`config.mk`:
```
export PLATFORM = ihp-sg13g2
export DESIGN_NAME = instr_encode_loader_flat
export DESIGN_NICKNAME = d
export VERILOG_FILES = /design/src/rtl/instr_encode_loader_if.sv /design/src/rtl/instr_encode_loader.sv /design/src/flat_wrapper.sv
export SDC_FILE = /design/constraint.sdc
export NUM_CORES = 1
export LEC_CHECK = 0
export ABC_AREA = 1
export BUFFER_PORTS_ARGS = -buffer_cell sg13g2_buf_2
export CAP_MARGIN = 10
export CORE_MARGIN = 20
export CORE_UTILIZATION = 44
export DETAILED_ROUTE_END_ITERATION = 10
export GPL_TIMING_DRIVEN = 0
export PLACE_DENSITY = 0.68
export SLEW_MARGIN = 5
export SYNTH_ARGS = -nofsm -noshare
export SYNTH_HDL_FRONTEND = slang
export SYNTH_SLANG_ARGS = --single-unit
```
`constraint.sdc`:
```
create_clock -name i_clk -period 1.8 [get_ports i_clk]
set_input_delay 0.18 -clock i_clk [delete_from_list [all_inputs] [get_ports i_clk]]
set_output_delay 0.18 -clock i_clk [all_outputs]
set_load 0.1 [all_outputs]
```
`src/rtl/instr_encode_loader_if.sv`:
```
// Field-input, memory-write and status bundle of the instruction encode loader.
// The master side drives jobs and instruction fields; the slave side is the loader.
interface instr_encode_loader_if #(
   parameter int unsigned ADDR_W = 8
);
   logic              i_start;
   logic [ADDR_W-1:0] i_base_addr;
   logic [ADDR_W-1:0] i_count;
   logic              i_valid;
   logic              o_ready;
   logic [3:0]        i_opcode;
   logic [3:0]        i_srcadd_1;
   logic [3:0]        i_srcadd_2;
   logic [3:0]        i_destadd;
   logic              o_mem_we;
   logic [ADDR_W-1:0] o_mem_addr;
   logic [15:0]       o_mem_wdata;
   logic              i_mem_ready;
   logic              o_busy;
   logic              o_done;
   logic              o_wrapped;

   modport master (
      output i_start, i_base_addr, i_count, i_valid,
      output i_opcode, i_srcadd_1, i_srcadd_2, i_destadd, i_mem_ready,
      input  o_ready, o_mem_we, o_mem_addr, o_mem_wdata, o_busy, o_done, o_wrapped
   );

   modport slave (
      input  i_start, i_base_addr, i_count, i_valid,
      input  i_opcode, i_srcadd_1, i_srcadd_2, i_destadd, i_mem_ready,
      output o_ready, o_mem_we, o_mem_addr, o_mem_wdata, o_busy, o_done, o_wrapped
   );
endinterface

```
`src/rtl/instr_encode_loader.sv`:
```
// Packs opcode/register fields into 16-bit words, buffers them in a small FIFO and
// writes them to consecutive instruction-memory addresses starting at a job base.
module instr_encode_loader #(
   parameter int unsigned DEPTH  = 4,
   parameter int unsigned ADDR_W = 8
) (
   input  logic                  i_clk,
   input  logic                  i_reset,
   instr_encode_loader_if.slave  bus
);

   localparam int unsigned PTR_W  = (DEPTH > 1) ? $clog2(DEPTH) : 1;
   localparam int unsigned CNT_W  = PTR_W + 1;
   localparam int unsigned WORD_W = 16;

   typedef enum logic [1:0] {
      S_IDLE = 2'd0,
      S_LOAD = 2'd1,
      S_DONE = 2'd2
   } state_t;

   state_t state_q, state_n;

   logic [WORD_W-1:0] fifo_mem [DEPTH];
   logic [PTR_W-1:0]  wr_ptr_q, wr_ptr_n;
   logic [PTR_W-1:0]  rd_ptr_q, rd_ptr_n;
   logic [CNT_W-1:0]  occ_q, occ_n;
   logic [ADDR_W-1:0] wr_addr_q, wr_addr_n;
   logic [ADDR_W-1:0] rem_in_q, rem_in_n;
   logic [ADDR_W-1:0] rem_out_q, rem_out_n;
   logic              wrapped_q, wrapped_n;

   logic              ready_q, ready_n;
   logic              mem_we_q, mem_we_n;
   logic [WORD_W-1:0] wdata_q, wdata_n;
   logic              busy_q, busy_n;
   logic              done_q, done_n;

   logic              start_ok;
   logic              push;
   logic              pop;
   logic              last_pop;
   logic [WORD_W-1:0] word;
   logic [WORD_W-1:0] head_n;

   assign word     = {bus.i_opcode, bus.i_srcadd_1, bus.i_srcadd_2, bus.i_destadd};
   assign start_ok = (state_q == S_IDLE) && bus.i_start;
   // ready/we registers are only ever set in LOAD, so they double as the state qualifier
   assign push     = bus.i_valid && ready_q;
   assign pop      = mem_we_q && bus.i_mem_ready;
   assign last_pop = pop && (rem_out_q == ADDR_W'(1));

   // State register
   always_ff @(posedge i_clk or posedge i_reset) begin
      if (i_reset) begin
         state_q <= S_IDLE;
      end else begin
         state_q <= state_n;
      end
   end

   // Next-state logic
   always_comb begin
      state_n = state_q;
      case (state_q)
         S_IDLE: begin
            if (start_ok) begin
               state_n = (bus.i_count != '0) ? S_LOAD : S_DONE;
            end
         end
         S_LOAD: begin
            if (last_pop) begin
               state_n = S_DONE;
            end
         end
         S_DONE:  state_n = S_IDLE;
         default: state_n = S_IDLE;
      endcase
   end

   // Datapath next values: FIFO pointers, occupancy, job counters, wrap flag
   always_comb begin
      wr_ptr_n  = wr_ptr_q;
      rd_ptr_n  = rd_ptr_q;
      occ_n     = occ_q;
      wr_addr_n = wr_addr_q;
      rem_in_n  = rem_in_q;
      rem_out_n = rem_out_q;
      wrapped_n = wrapped_q;

      if (push) begin
         wr_ptr_n = wr_ptr_q + PTR_W'(1);
         rem_in_n = rem_in_q - ADDR_W'(1);
      end
      if (pop) begin
         rd_ptr_n  = rd_ptr_q + PTR_W'(1);
         wr_addr_n = wr_addr_q + ADDR_W'(1);
         rem_out_n = rem_out_q - ADDR_W'(1);
         if (wr_addr_q == '1) begin
            wrapped_n = 1'b1;
         end
      end
      case ({push, pop})
         2'b10:   occ_n = occ_q + CNT_W'(1);
         2'b01:   occ_n = occ_q - CNT_W'(1);
         default: occ_n = occ_q;
      endcase

      if (start_ok) begin
         wr_addr_n = bus.i_base_addr;
         rem_in_n  = bus.i_count;
         rem_out_n = bus.i_count;
         wrapped_n = 1'b0;
      end
   end

   // Output logic: next values of the registered outputs
   always_comb begin
      ready_n  = 1'b0;
      mem_we_n = 1'b0;
      busy_n   = 1'b0;
      done_n   = 1'b0;
      wdata_n  = wdata_q;
      // a word pushed into the slot that becomes the head bypasses the array
      head_n   = (push && (rd_ptr_n == wr_ptr_q)) ? word : fifo_mem[rd_ptr_n];

      case (state_n)
         S_LOAD: begin
            busy_n   = 1'b1;
            ready_n  = (occ_n != CNT_W'(DEPTH)) && (rem_in_n != '0);
            mem_we_n = (occ_n != '0);
         end
         S_DONE: begin
            busy_n = 1'b1;
            done_n = 1'b1;
         end
         default: ;
      endcase

      if (mem_we_n) begin
         wdata_n = head_n;
      end
   end

   // Control and output registers
   always_ff @(posedge i_clk or posedge i_reset) begin
      if (i_reset) begin
         wr_ptr_q  <= '0;
         rd_ptr_q  <= '0;
         occ_q     <= '0;
         wr_addr_q <= '0;
         rem_in_q  <= '0;
         rem_out_q <= '0;
         wrapped_q <= 1'b0;
         ready_q   <= 1'b0;
         mem_we_q  <= 1'b0;
         wdata_q   <= '0;
         busy_q    <= 1'b0;
         done_q    <= 1'b0;
      end else begin
         wr_ptr_q  <= wr_ptr_n;
         rd_ptr_q  <= rd_ptr_n;
         occ_q     <= occ_n;
         wr_addr_q <= wr_addr_n;
         rem_in_q  <= rem_in_n;
         rem_out_q <= rem_out_n;
         wrapped_q <= wrapped_n;
         ready_q   <= ready_n;
         mem_we_q  <= mem_we_n;
         wdata_q   <= wdata_n;
         busy_q    <= busy_n;
         done_q    <= done_n;
      end
   end

   // FIFO storage needs no reset; occupancy guards every read
   always_ff @(posedge i_clk) begin
      if (push) begin
         fifo_mem[wr_ptr_q] <= word;
      end
   end

   assign bus.o_ready     = ready_q;
   assign bus.o_mem_we    = mem_we_q;
   assign bus.o_mem_addr  = wr_addr_q;
   assign bus.o_mem_wdata = wdata_q;
   assign bus.o_busy      = busy_q;
   assign bus.o_done      = done_q;
   assign bus.o_wrapped   = wrapped_q;

endmodule
```
`src/flat_wrapper.sv`:
```
// flat-port wrapper written by rule: the top's interface ports become plain ports
module instr_encode_loader_flat 
#(
   parameter int unsigned DEPTH  = 4,
   parameter int unsigned ADDR_W = 8
)
  (i_clk, i_reset, bus_i_start, bus_i_base_addr, bus_i_count, bus_i_valid, bus_i_opcode, bus_i_srcadd_1, bus_i_srcadd_2, bus_i_destadd, bus_i_mem_ready, bus_o_ready, bus_o_mem_we, bus_o_mem_addr, bus_o_mem_wdata, bus_o_busy, bus_o_done, bus_o_wrapped);
  instr_encode_loader_if #(.ADDR_W(ADDR_W)) bus_i ();
  input  logic i_clk;
  input  logic i_reset;
  input wire logic [$bits(bus_i.i_start)-1:0] bus_i_start;
  input wire logic [$bits(bus_i.i_base_addr)-1:0] bus_i_base_addr;
  input wire logic [$bits(bus_i.i_count)-1:0] bus_i_count;
  input wire logic [$bits(bus_i.i_valid)-1:0] bus_i_valid;
  input wire logic [$bits(bus_i.i_opcode)-1:0] bus_i_opcode;
  input wire logic [$bits(bus_i.i_srcadd_1)-1:0] bus_i_srcadd_1;
  input wire logic [$bits(bus_i.i_srcadd_2)-1:0] bus_i_srcadd_2;
  input wire logic [$bits(bus_i.i_destadd)-1:0] bus_i_destadd;
  input wire logic [$bits(bus_i.i_mem_ready)-1:0] bus_i_mem_ready;
  output wire logic [$bits(bus_i.o_ready)-1:0] bus_o_ready;
  output wire logic [$bits(bus_i.o_mem_we)-1:0] bus_o_mem_we;
  output wire logic [$bits(bus_i.o_mem_addr)-1:0] bus_o_mem_addr;
  output wire logic [$bits(bus_i.o_mem_wdata)-1:0] bus_o_mem_wdata;
  output wire logic [$bits(bus_i.o_busy)-1:0] bus_o_busy;
  output wire logic [$bits(bus_i.o_done)-1:0] bus_o_done;
  output wire logic [$bits(bus_i.o_wrapped)-1:0] bus_o_wrapped;
  assign bus_i.i_start = bus_i_start;
  assign bus_i.i_base_addr = bus_i_base_addr;
  assign bus_i.i_count = bus_i_count;
  assign bus_i.i_valid = bus_i_valid;
  assign bus_i.i_opcode = bus_i_opcode;
  assign bus_i.i_srcadd_1 = bus_i_srcadd_1;
  assign bus_i.i_srcadd_2 = bus_i_srcadd_2;
  assign bus_i.i_destadd = bus_i_destadd;
  assign bus_i.i_mem_ready = bus_i_mem_ready;
  assign bus_o_ready = bus_i.o_ready;
  assign bus_o_mem_we = bus_i.o_mem_we;
  assign bus_o_mem_addr = bus_i.o_mem_addr;
  assign bus_o_mem_wdata = bus_i.o_mem_wdata;
  assign bus_o_busy = bus_i.o_busy;
  assign bus_o_done = bus_i.o_done;
  assign bus_o_wrapped = bus_i.o_wrapped;
  instr_encode_loader #(.DEPTH(DEPTH), .ADDR_W(ADDR_W)) u_core (.i_clk(i_clk), .i_reset(i_reset), .bus(bus_i));
endmodule
```
==> impl_metrics.py, run 1 <==
metrics = {
    "critical_path": {
        "crit_type": "flop to flop",
        "worst-r2r-setup-slack_ps": 120,
        "cp_num_cells": 15,
        "cp-end-kind": "flop",
        "timing.critical_path.cells": "nand2_2 -> inv_4 -> nand2_2 -> nand2_1 -> buf_2 -> inv_2 -> buf_2 -> a21oi_1 -> nand3_1 -> buf_2 -> buf_2 -> buf_2 -> a21oi_2 -> nand3_1 -> nand2_2",
        "critical_r2r_capture": "u_core.bus.o_mem_wdata[2]",
        "reg2reg_depth": 15,
        "crit_slowest_cell": "dfrbpq_1",
        "slowest_cell_delay_on_critical_path_ps": 190,
        "critPathMaxFanout": 8,
        "critPathBufInv": 7,
        "origin_of_the_critical_flop_to_flop_path": "u_core.bus.o_mem_we",
        "timing.critical_path.arrival_ps": 1920,
        "critical_path.top_delay_family": "buffers and inverters",
        "critPathMostFrequentCell": "buf_2",
        "required_ps": 2050,
        "sort_of_element_at_the_start_of_the_critical_path": "flop",
    },
    "power_and_ir_drop": {
        "max-vdd-ir-drop_uv": 19800,
        "leakage_nw": 703,
        "cell_internal_pwr_mw": 9.42,
        "total_switching_power_mw": 4.66,
        "clock_network_power_share_pct": 26.2,
        "post-layout-total-power_mw": 14.1,
        "combPwrFrac_pct": 33.8,
        "pwr_density_cell_nw_per_um2": 1030,
        "seqPwrFrac_pct": 40.0,
        "power.switching_fraction_pct": 33.1,
    },
    "finish": {
        "layout-area-overhead-vs-synth_pct": 29.2,
        "fin_nets": 963,
        "post_route_cells_drive_above_1_share_pct": 18.5,
        "antennaDiodeCount": 0,
        "final_cells": 935,
        "layout.cell_area.non_filler_sq_um": 13600,
    },
    "place": {
        "place.detailed.hpwl_mm": 17.7,
        "placedInstanceArea_sq_um": 11900,
        "numPortBuffers": 65,
        "post-place-cells": 867,
        "routabilityCongestion": 0.513,
    },
    "global_routing": {
        "grt_overflow_total": 0,
        "grt_use_total_pct": 8.33,
        "grt_antenna_before_repair": 0,
        "first_global_vias": 5403,
        "grt_pass1_wl_mm": 36.1,
        "grt_max_degree": 17,
    },
    "drt": {
        "final_antenna_net_count": 0,
        "finalWirelength_mm": 23.4,
        "detailroute.via_count": 5217,
        "drt_first_pass_iters": 4,
        "post-route-drc-count": 0,
        "detail_route.iter0.violations": 305,
        "routed_via_density": 5.58,
        "wire_per_inst_microns": 25.1,
    },
    "synthesis": {
        "netlist-cell-type-count": 30,
        "synth.mux.area_fraction_pct": 0,
        "synth_area_per_cell_sq_um": 15.1,
        "synth_area_sq_um": 10500,
        "synth_compound_area_share_pct": 15.2,
        "synth_comb_area_leader": "simple AND/OR/NAND/NOR gates",
        "synth_cells": 696,
        "yosysWarningCount": 1,
        "seq_area_frac_synth_pct": 54.4,
        "synth_xor_area_share_pct": 2.20,
        "synth.ff_latch_count": 117,
        "yosys_most_used_dff": "dfrbpq_1",
        "synth_simple_gate_area_share_pct": 21.3,
    },
    "timing": {
        "finalSetupViolCount": 0,
        "final-max-slew-violation-count": 0,
        "transition_time_at_the_pin_with_the_least_slew_margin_ps": 285,
        "final-hold-violation-count": 0,
        "fin_worst_hold_slack_ps": 30.7,
        "grt_setup_unrepaired": "false",
        "fmax_mhz": 596,
        "fanout_violations": 1,
        "finalCritPeriodShare_pct": 93.2,
        "worst_case_clock_skew_ps": 9.84,
        "finalWorstPathRequiredPeriod_ps": 1680,
        "relative_slew_margins_pct": 88.6,
    },
    "cts": {
        "cts_made_buffers": 49,
        "worst_setup_hold_path_clk_slew_ps": 20,
        "cts_tree": "built",
        "clock_tree.root_cell": "buf_8",
        "clk_path_buf_depth": 3,
        "insertion_delay_ps": 360,
        "clock-sinks": 117,
        "htree_num_levels": 5,
    },
    "status": {
        "failed_checks": "fanout limit",
        "outcome": "finished, violations left",
    },
    "worst_hold_path": {
        "worst_hold_path.endpoint": "u_core.bus.o_mem_addr[5]",
        "hold_depth": 3,
        "worstHoldPathType": "input port to flop",
        "min_from": "bus_i_base_addr[5]",
    },
    "floorplan": {
        "full_die_area_sq_um": 37900,
        "pin_count": 66,
        "die_h_microns": 195,
        "initial_utilization_pct": 45.1,
        "placement_rows": 40,
        "fp.dieW_microns": 195,
        "core-area_sq_um": 23400,
        "taps": 0,
    },
    "run": {
        "max-cap-violations": 0,
    },
}
flip-flops by register name (all words and copies together) (netlist names), 2 cells and up:
name and flops:
u_core.occ_q 3, u_core.bus.o_mem_wdata 16, u_core.rem_out_q 8, u_core.rd_ptr_q 2, u_core.fifo_mem 64, u_core.bus.o_mem_addr 8
u_core.wr_ptr_q 2, u_core.rem_in_q 8
repair_timing:
item	in CTS	in global routing
setup buffers	1	3
hold endpoints to repair	4	0
hold buffers	4	0
setup endpoints to repair	14	14
gates resized for setup	10	9
pin swaps	1	3
tightest hold or removal path, cell delays in order:
cell and delay [ps]:
buf_2 50, a22oi_1 60, o21ai_1 40
area by class of cell:
class | instances | area, sq um
fill | 1270 | 9750
sequential | 117 | 5730
multi-input combinational | 471 | 4120
buffer | 37 | 334
clock buffer | 49 | 1500
inverter | 70 | 388
tie | 64 | 464
timing repair buffer | 116 | 1030
clock inverter | 11 | 59.9
power groups by stage:
stage          registers, mW  clock network (mW)  logic, mW
3_3_place_gp            5.63                   0       4.35
3_5_place_dp            5.65                   0       4.60
2_1_floorplan           6.43                   0       2.48
5_1_grt                 5.71                3.84       5.25
6_report                5.63                3.68       4.76
4_1_cts                 5.63                3.70       4.70
through the flow:
| step | TNS [ps] | utilization [%] | setup slack (ps) |
|---|---|---|---|
| 2_1_floorplan | 0 | - | 120 |
| 3_3_place_gp | 0 | 49.6 | 48.2 |
| 3_5_place_dp | -1890 | 50.9 | -233 |
| 4_1_cts | 0 | 58.1 | 1.06 |
| 5_1_grt | 0 | 58.3 | 0.890 |
| 6_report | 0 | 58.3 | 123 |
cell usage in the layout (no fill, tap or decap), types with 2 or more instances in the layout:
| master | netlist | final |
|---|---|---|
| nand4_1 | 2 | 2 |
| a22oi_1 | 8 | 8 |
| nor4_1 | 2 | 2 |
| inv_1 | 68 | 79 |
| o21ai_1 | 100 | 100 |
| buf_8 | 2 | 35 |
| dlygate4sd3_1 | 0 | 4 |
| nor2_2 | 2 | 2 |
| and2_1 | 2 | 2 |
| nand2_1 | 173 | 172 |
| buf_2 | 10 | 83 |
| nand2_2 | 22 | 23 |
| nand3_1 | 25 | 25 |
| a21oi_1 | 63 | 57 |
| a21o_1 | 2 | 2 |
| nor3_1 | 3 | 3 |
| buf_4 | 2 | 4 |
| nor2b_1 | 6 | 6 |
| buf_1 | 23 | 60 |
| nand2b_1 | 6 | 6 |
| nand3b_1 | 2 | 2 |
| xnor2_1 | 15 | 15 |
| nor2_1 | 34 | 34 |
| a21oi_2 | 0 | 6 |
| tiehi | 1 | 64 |
| dfrbpq_1 | 117 | 117 |
| buf_16 | 0 | 16 |
kinds of logic (layout without fill, tap and decap cells):
group,Yosys count,after routing
simple gates,281,281
compound gates,174,174
flops,117,117
buf+inv,107,283
xor+xnor,16,16
other cells,1,64
how the worst max path moves through the flow:
stage / startpoint / end / slack, ps
floorplan: u_core.bus.o_mem_we / u_core.bus.o_mem_wdata[0] / 120
global route: u_core.bus.o_mem_we / u_core.bus.o_mem_wdata[15] / 0.9
global placement: i_reset / u_core.rem_in_q[0] / 50
CTS: u_core.bus.o_done / u_core.bus.o_mem_wdata[0] / 1
finish: u_core.bus.o_mem_we / u_core.bus.o_mem_wdata[2] / 120
detailed placement: bus_i_mem_ready / u_core.bus.o_mem_wdata[5] / -230
per-layer routing:
metal	wire length [microns]	vias to the layer above	global-route usage, %
Metal1	-	2760	-
Metal2	12000	2332	20.0
Metal3	10500	123	13.7
Metal4	922	2	0.233
Metal5	5	-	0
cells in the mapped netlist, types with 6 or more instances:
cell / number / share of area, %
xnor2_1: 15 / 2.1
nand2_2: 22 / 2.3
nor2_1: 34 / 2.3
nand3_1: 25 / 2.2
nor2b_1: 6 / 0.52
a22oi_1: 8 / 0.82
dfrbpq_1: 117 / 54
nand2_1: 173 / 12
nand2b_1: 6 / 0.52
buf_1: 23 / 1.6
inv_1: 68 / 3.5
a21oi_1: 63 / 5.4
buf_2: 10 / 0.86
o21ai_1: 100 / 8.6
(Power assumes the default switching activity.)
==> run 2, diff against run 1 <==
CORE_UTILIZATION = 58   (was 44)
PLACE_DENSITY = 0.85   (was 0.68)
==> run 2 against run 1 <==
  * The run still ends with fanout limit unresolved
  * Non-clock buffer count increased by 37
  * Critical path type unchanged
  * Critical endpoint is now u_core.bus.o_mem_wdata[9]
  * Largest power group unchanged
  * Worst setup slack worse by 38 ps
  * Clock-buffer cell count unchanged
==> impl_metrics.py, run 2 (synthesis gave the netlist of run 1 again) <==
metrics = {
    "critical_path": {
        "reg2reg_depth": 15,
        "required_ps": 2110,
        "cp_num_cells": 15,
        "timing.critical_path.arrival_ps": 2020,
        "critical_path.top_delay_family": "buffers and inverters",
        "cp-end-kind": "flop",
        "sort_of_element_at_the_start_of_the_critical_path": "flop",
        "crit_type": "flop to flop",
        "slowest_cell_delay_on_critical_path_ps": 210,
        "critPathBufInv": 7,
        "crit_slowest_cell": "dfrbpq_1",
        "critPathMaxFanout": 8,
        "timing.critical_path.cells": "nand2_2 -> inv_4 -> nand2_1 -> nand2_1 -> buf_2 -> inv_2 -> buf_4 -> a21oi_1 -> nand3_1 -> buf_2 -> buf_4 -> buf_2 -> a21oi_1 -> nand3_1 -> nand2_1",
    },
    "place": {
        "placedInstanceArea_sq_um": 11900,
        "numPortBuffers": 65,
        "dpl_worst_slack_ps": -179,
        "place.detailed.hpwl_mm": 17.7,
        "routabilityCongestion": 0.501,
    },
    "floorplan": {
        "placement_rows": 34,
        "initial_utilization_pct": 61.0,
        "taps": 0,
        "fp.dieW_microns": 175,
        "core-area_sq_um": 17300,
        "pin_count": 66,
        "full_die_area_sq_um": 30600,
        "die_h_microns": 175,
    },
    "timing": {
        "finalCritPeriodShare_pct": 95.3,
        "finalSetupViolCount": 0,
        "finalWorstPathRequiredPeriod_ps": 1710,
        "final-max-slew-violation-count": 0,
        "transition_time_at_the_pin_with_the_least_slew_margin_ps": 292,
        "layout_setup_ws_ps": 85.2,
        "final-hold-violation-count": 0,
        "fin_worst_hold_slack_ps": 16.6,
        "relative_slew_margins_pct": 88.3,
        "fmax_mhz": 583,
        "fanout_violations": 1,
        "worst_case_clock_skew_ps": 16.1,
    },
    "power_and_ir_drop": {
        "cell_internal_pwr_mw": 8.26,
        "leakage_nw": 342,
        "pwr_density_cell_nw_per_um2": 969,
        "clock_network_power_share_pct": 16.7,
        "total_switching_power_mw": 4.77,
        "seqPwrFrac_pct": 43.5,
        "post-layout-total-power_mw": 13.0,
        "max-vdd-ir-drop_uv": 17300,
        "power.switching_fraction_pct": 36.6,
        "combPwrFrac_pct": 39.8,
    },
    "cts": {
        "clock-sinks": 117,
        "cts_tree": "built",
        "clk_path_buf_depth": 3,
        "htree_num_levels": 5,
        "worst_setup_hold_path_clk_slew_ps": 40,
        "clock_tree.root_cell": "buf_4",
        "cts_made_buffers": 49,
        "insertion_delay_ps": 430,
    },
    "global_routing": {
        "grt_pass1_wl_mm": 37.6,
        "grt_use_total_pct": 10.7,
        "grt_overflow_total": 0,
        "first_global_vias": 5579,
        "grt_max_degree": 17,
        "grt_antenna_before_repair": 0,
    },
    "run": {
        "max-cap-violations": 0,
    },
    "drt": {
        "finalWirelength_mm": 25.7,
        "detailroute.via_count": 5925,
        "detail_route.iter0.violations": 417,
        "routed_via_density": 6.10,
        "wire_per_inst_microns": 26.4,
        "final_antenna_net_count": 0,
        "wl_metal4_mm": 2.20,
        "metal3_wirelength_mm": 10.7,
        "post-route-drc-count": 0,
        "drt-metal2-wl_mm": 12.7,
        "drt_first_pass_iters": 5,
    },
    "status": {
        "outcome": "finished, violations left",
        "failed_checks": "fanout limit",
    },
    "finish": {
        "layout.cell_area.non_filler_sq_um": 13400,
        "largest_register_ff_count": 64,
        "antennaDiodeCount": 0,
        "regMostFlops": "u_core.fifo_mem",
        "layout-area-overhead-vs-synth_pct": 27.5,
        "fin_nets": 1000,
        "most_common_cell_after_layout_fill_and_taps_aside": "nand2_1",
        "most-common-layout-cells": "nand2_1 (173), dfrbpq_1 (117), o21ai_1 (100)",
        "post_route_cells_drive_above_1_share_pct": 17.8,
    },
    "worst_hold_path": {
        "worstHoldPathType": "input port to flop",
        "hold_depth": 3,
    },
}
-- run 2: cell types whose count changed in the layout (fill, tap and decap cells not counted), sizes merged --
cell         change
buf             +19
dlygate4sd3     +18
-- run 2: worst min-delay path: stages --
cell	delay (ps)
buf_2	60
a21oi_1	90
a22oi_1	80
-- run 2: power groups by stage --
stage | Combinational [mW] | Clock (mW) | Sequential (mW)
after CTS | 4.77 | 2.15 | 5.63
final | 5.18 | 2.18 | 5.66
after floorplan | 2.48 | 0 | 6.43
after detailed placement | 4.64 | 0 | 5.66
after global routing | 5.60 | 2.30 | 5.73
after global placement | 4.26 | 0 | 5.62
-- run 2: path summary, 6_finish.rpt --
path | slack [ps] | to | start
setup / recovery | 90 | u_core.bus.o_mem_wdata[9] | u_core.bus.o_mem_we
hold / removal | 20 | u_core.bus.o_mem_addr[6] | bus_i_base_addr[6]
setup reg to reg | 90 | u_core.bus.o_mem_wdata[9] | u_core.bus.o_mem_we
hold reg to reg | 290 | u_core.fifo_mem[0][10] | u_core.fifo_mem[0][10]
max in group asynchronous | 950 | u_core.bus.o_ready | i_reset
min in group asynchronous | 260 | u_core.rem_in_q[4] | i_reset
-- run 2: per-layer routing --
| layer | vias up | part of all wire, % | GRT usage, % |
|---|---|---|---|
| Metal1 | 2818 | - | - |
| Metal2 | 2771 | 49 | 26.7 |
| Metal3 | 327 | 42 | 16.6 |
| Metal4 | 9 | 8.6 | 0.693 |
| Metal5 | - | 0.28 | 0 |
-- run 2: repair_timing --
action	4_1_cts	5_1_grt
endpoints found under the setup margin	15	17
hold endpoints to repair	42	4
pin swaps	2	4
hold buffers	19	3
gates resized for setup	9	15
setup buffers	0	22
cloned	0	0
-- run 2: per-stage QoR --
step | TNS (ps) | util (%) | instances
6_report | 0 | 77.8 | 972
4_1_cts | 0 | 76.2 | 947
3_5_place_dp | -1490 | 68.9 | 868
2_1_floorplan | 0 | - | 759
5_1_grt | -144 | 77.8 | 972
3_3_place_gp | 0 | 67.1 | 824
-- run 2: layout make-up --
cell class | instances | area (sq um)
buffer | 37 | 348
sequential | 117 | 5730
timing repair buffer | 153 | 1480
multi-input combinational | 471 | 4110
clock inverter | 11 | 59.9
fill | 692 | 3830
inverter | 70 | 388
clock buffer | 49 | 856
tie | 64 | 464
==> run 3, diff against run 2 <==
CELL_PAD_IN_SITES_DETAIL_PLACEMENT = 0   (was default)
CELL_PAD_IN_SITES_GLOBAL_PLACEMENT = 1   (was default)
CORE_UTILIZATION = 46   (was 58)
==> run 3 against run 2 <==
  * The run still ends with fanout limit unresolved
  * Largest cell class unchanged
  * Register-to-register slack better by 40 ps
  * Largest power group unchanged
  * Core utilization is 16 points lower
  * Final cell count fell by 2.5%
  * Non-clock buffer count fell by 24
  * Wire length down 4.6%
  * First-iteration DRC count down 28%
  * Combinational power down 6.0%
  * Clock power is 70% higher
  * Critical endpoint is now u_core.bus.o_mem_wdata[5]
==> impl_metrics.py, run 3 (synthesis gave the netlist of run 1 again) <==
metrics = {
    "status": {
        "outcome": "finished, violations left",
        "failed_checks": "fanout limit",
    },
    "floorplan": {
        "placement_rows": 39,
        "taps": 0,
        "fp.dieW_microns": 191,
        "die_h_microns": 191,
        "pin_count": 66,
        "full_die_area_sq_um": 36600,
        "core-area_sq_um": 22300,
        "initial_utilization_pct": 47.3,
    },
    "timing": {
        "worst_case_clock_skew_ps": 6.93,
        "grt_setup_unrepaired": "false",
        "finalSetupViolCount": 0,
        "layout_setup_ws_ps": 122,
        "tns_setup_ps": 0,
        "relative_slew_margins_pct": 87.6,
        "final-max-slew-violation-count": 0,
        "fin_worst_hold_slack_ps": 31.1,
        "finalCritPeriodShare_pct": 93.2,
        "fanout_violations": 1,
        "transition_time_at_the_pin_with_the_least_slew_margin_ps": 311,
        "final-hold-violation-count": 0,
        "fmax_mhz": 596,
        "finalWorstPathRequiredPeriod_ps": 1680,
    },
    "place": {
        "dpl_worst_slack_ps": -179,
        "place.detailed.hpwl_mm": 18.1,
        "post-place-cells": 868,
        "numPortBuffers": 65,
        "routabilityCongestion": 0.515,
        "placedInstanceArea_sq_um": 11900,
    },
    "finish": {
        "most-common-layout-cells": "nand2_1 (173), dfrbpq_1 (117), o21ai_1 (100)",
        "largest_register_ff_count": 64,
        "layout-area-overhead-vs-synth_pct": 30.3,
        "regMostFlops": "u_core.fifo_mem",
        "seq_area_sq_um": 5730,
        "layout.filler_cells": 1167,
        "fin_nets": 976,
        "multi_input_comb_area_sq_um": 4120,
        "most_common_cell_after_layout_fill_and_taps_aside": "nand2_1",
        "final_cells": 948,
        "post_route_cells_drive_above_1_share_pct": 18.2,
        "layout.cell_area.non_filler_sq_um": 13700,
        "final_design_utilization_pct": 61.6,
        "antennaDiodeCount": 0,
    },
    "critical_path": {
        "worst_setup_path_startpoint": "u_core.bus.o_mem_we",
        "reg2reg_depth": 16,
        "timing.critical_path.to": "u_core.bus.o_mem_wdata[5]",
        "crit_type": "flop to flop",
        "timing.critical_path.arrival_ps": 1930,
        "worst-r2r-setup-slack_ps": 120,
        "critical_r2r_capture": "u_core.bus.o_mem_wdata[5]",
        "required_ps": 2050,
        "origin_of_the_critical_flop_to_flop_path": "u_core.bus.o_mem_we",
        "sort_of_element_at_the_start_of_the_critical_path": "flop",
        "critPathMaxFanout": 8,
        "cp-end-kind": "flop",
    },
    "drt": {
        "post-route-drc-count": 0,
        "drt_first_pass_iters": 5,
        "detailroute.via_count": 5393,
        "wire_per_inst_microns": 25.8,
        "finalWirelength_mm": 24.5,
        "detail_route.iter0.violations": 299,
        "routed_via_density": 5.69,
        "final_antenna_net_count": 0,
    },
    "global_routing": {
        "grt_max_degree": 17,
        "grt_use_total_pct": 8.94,
        "grt_pass1_wl_mm": 36.9,
        "grt_overflow_total": 0,
        "grt_antenna_before_repair": 0,
        "first_global_vias": 5402,
    },
    "cts": {
        "insertion_delay_ps": 370,
        "clock-sinks": 117,
        "clock_tree.root_cell": "buf_8",
        "cts_tree": "built",
        "clk_path_buf_depth": 3,
        "htree_num_levels": 5,
        "cts_made_buffers": 49,
        "worst_setup_hold_path_clk_slew_ps": 20,
    },
    "run": {
        "max-cap-violations": 0,
    },
    "power_and_ir_drop": {
        "post-layout-total-power_mw": 14.2,
        "pwr_density_cell_nw_per_um2": 1040,
        "max-vdd-ir-drop_uv": 35600,
        "leakage_nw": 629,
    },
    "worst_hold_path": {
        "worstHoldPathType": "input port to flop",
    },
}
[run 3: cell types whose count changed in the layout (fill, tap and decap cells not counted), sizes merged]
cell	change
buf	-6
dlygate4sd3	-18
[run 3: layout make-up]
cell class              instances  share of cell area (%)
multi-input cells             471                    30.0
tie cells                      64                    3.38
flip-flops and latches        117                    41.7
clock inverters                11                   0.436
plain buffers                  37                    2.43
repair buffers                129                    8.27
inverters                      70                    2.83
clock buffers                  49                    11.0
[run 3: routing by layer]
layer / GRT usage, % / wire, microns / vias up
Metal1: - / - / 2789
Metal2: 22.6 / 12900 / 2451
Metal3: 13.9 / 10500 / 153
Metal4: 0.320 / 1100 / 0
Metal5: 0 / 0 / -
[run 3: worst min path at each step]
stage | from | to | slack, ps | cells past startpoint
after floorplan | u_core.fifo_mem[3][0] | u_core.fifo_mem[3][0] | 270 | 2
after global placement | u_core.fifo_mem[0][3] | u_core.fifo_mem[0][3] | 280 | 2
after detailed placement | u_core.bus.o_done | u_core.bus.o_busy | 280 | 1
after CTS | bus_i_base_addr[5] | u_core.bus.o_mem_addr[5] | 20 | 3
after global routing | bus_i_base_addr[5] | u_core.bus.o_mem_addr[5] | 2 | 3
final | bus_i_base_addr[5] | u_core.bus.o_mem_addr[5] | 30 | 3
[run 3: power by group]
group | internal (mW) | switching (mW)
sequential | 5.22 | 0.434
clock | 2.65 | 1.05
combinational | 1.60 | 3.27
[run 3: timing repair]
item | in CTS | in global routing
pin swaps | 0 | 6
endpoints found under the hold margin | 4 | 0
cloned | 0 | 0
hold buffers | 4 | 0
gates resized for setup | 7 | 15
endpoints found under the setup margin | 14 | 15
setup buffers | 0 | 16
[run 3: worst max-delay path, stage by stage, from the launching register on]
cell and delay, ps:
dfrbpq_1 180, nand2_2 110, buf_1 100, nand2b_1 40
nand2_1 50, buf_2 100, inv_2 30, buf_2 130
a21oi_1 90, nand3_1 60, buf_2 110, buf_4 110
buf_4 120, nor2_1 50, a21oi_1 120, nand3_1 120
nand2_2 40
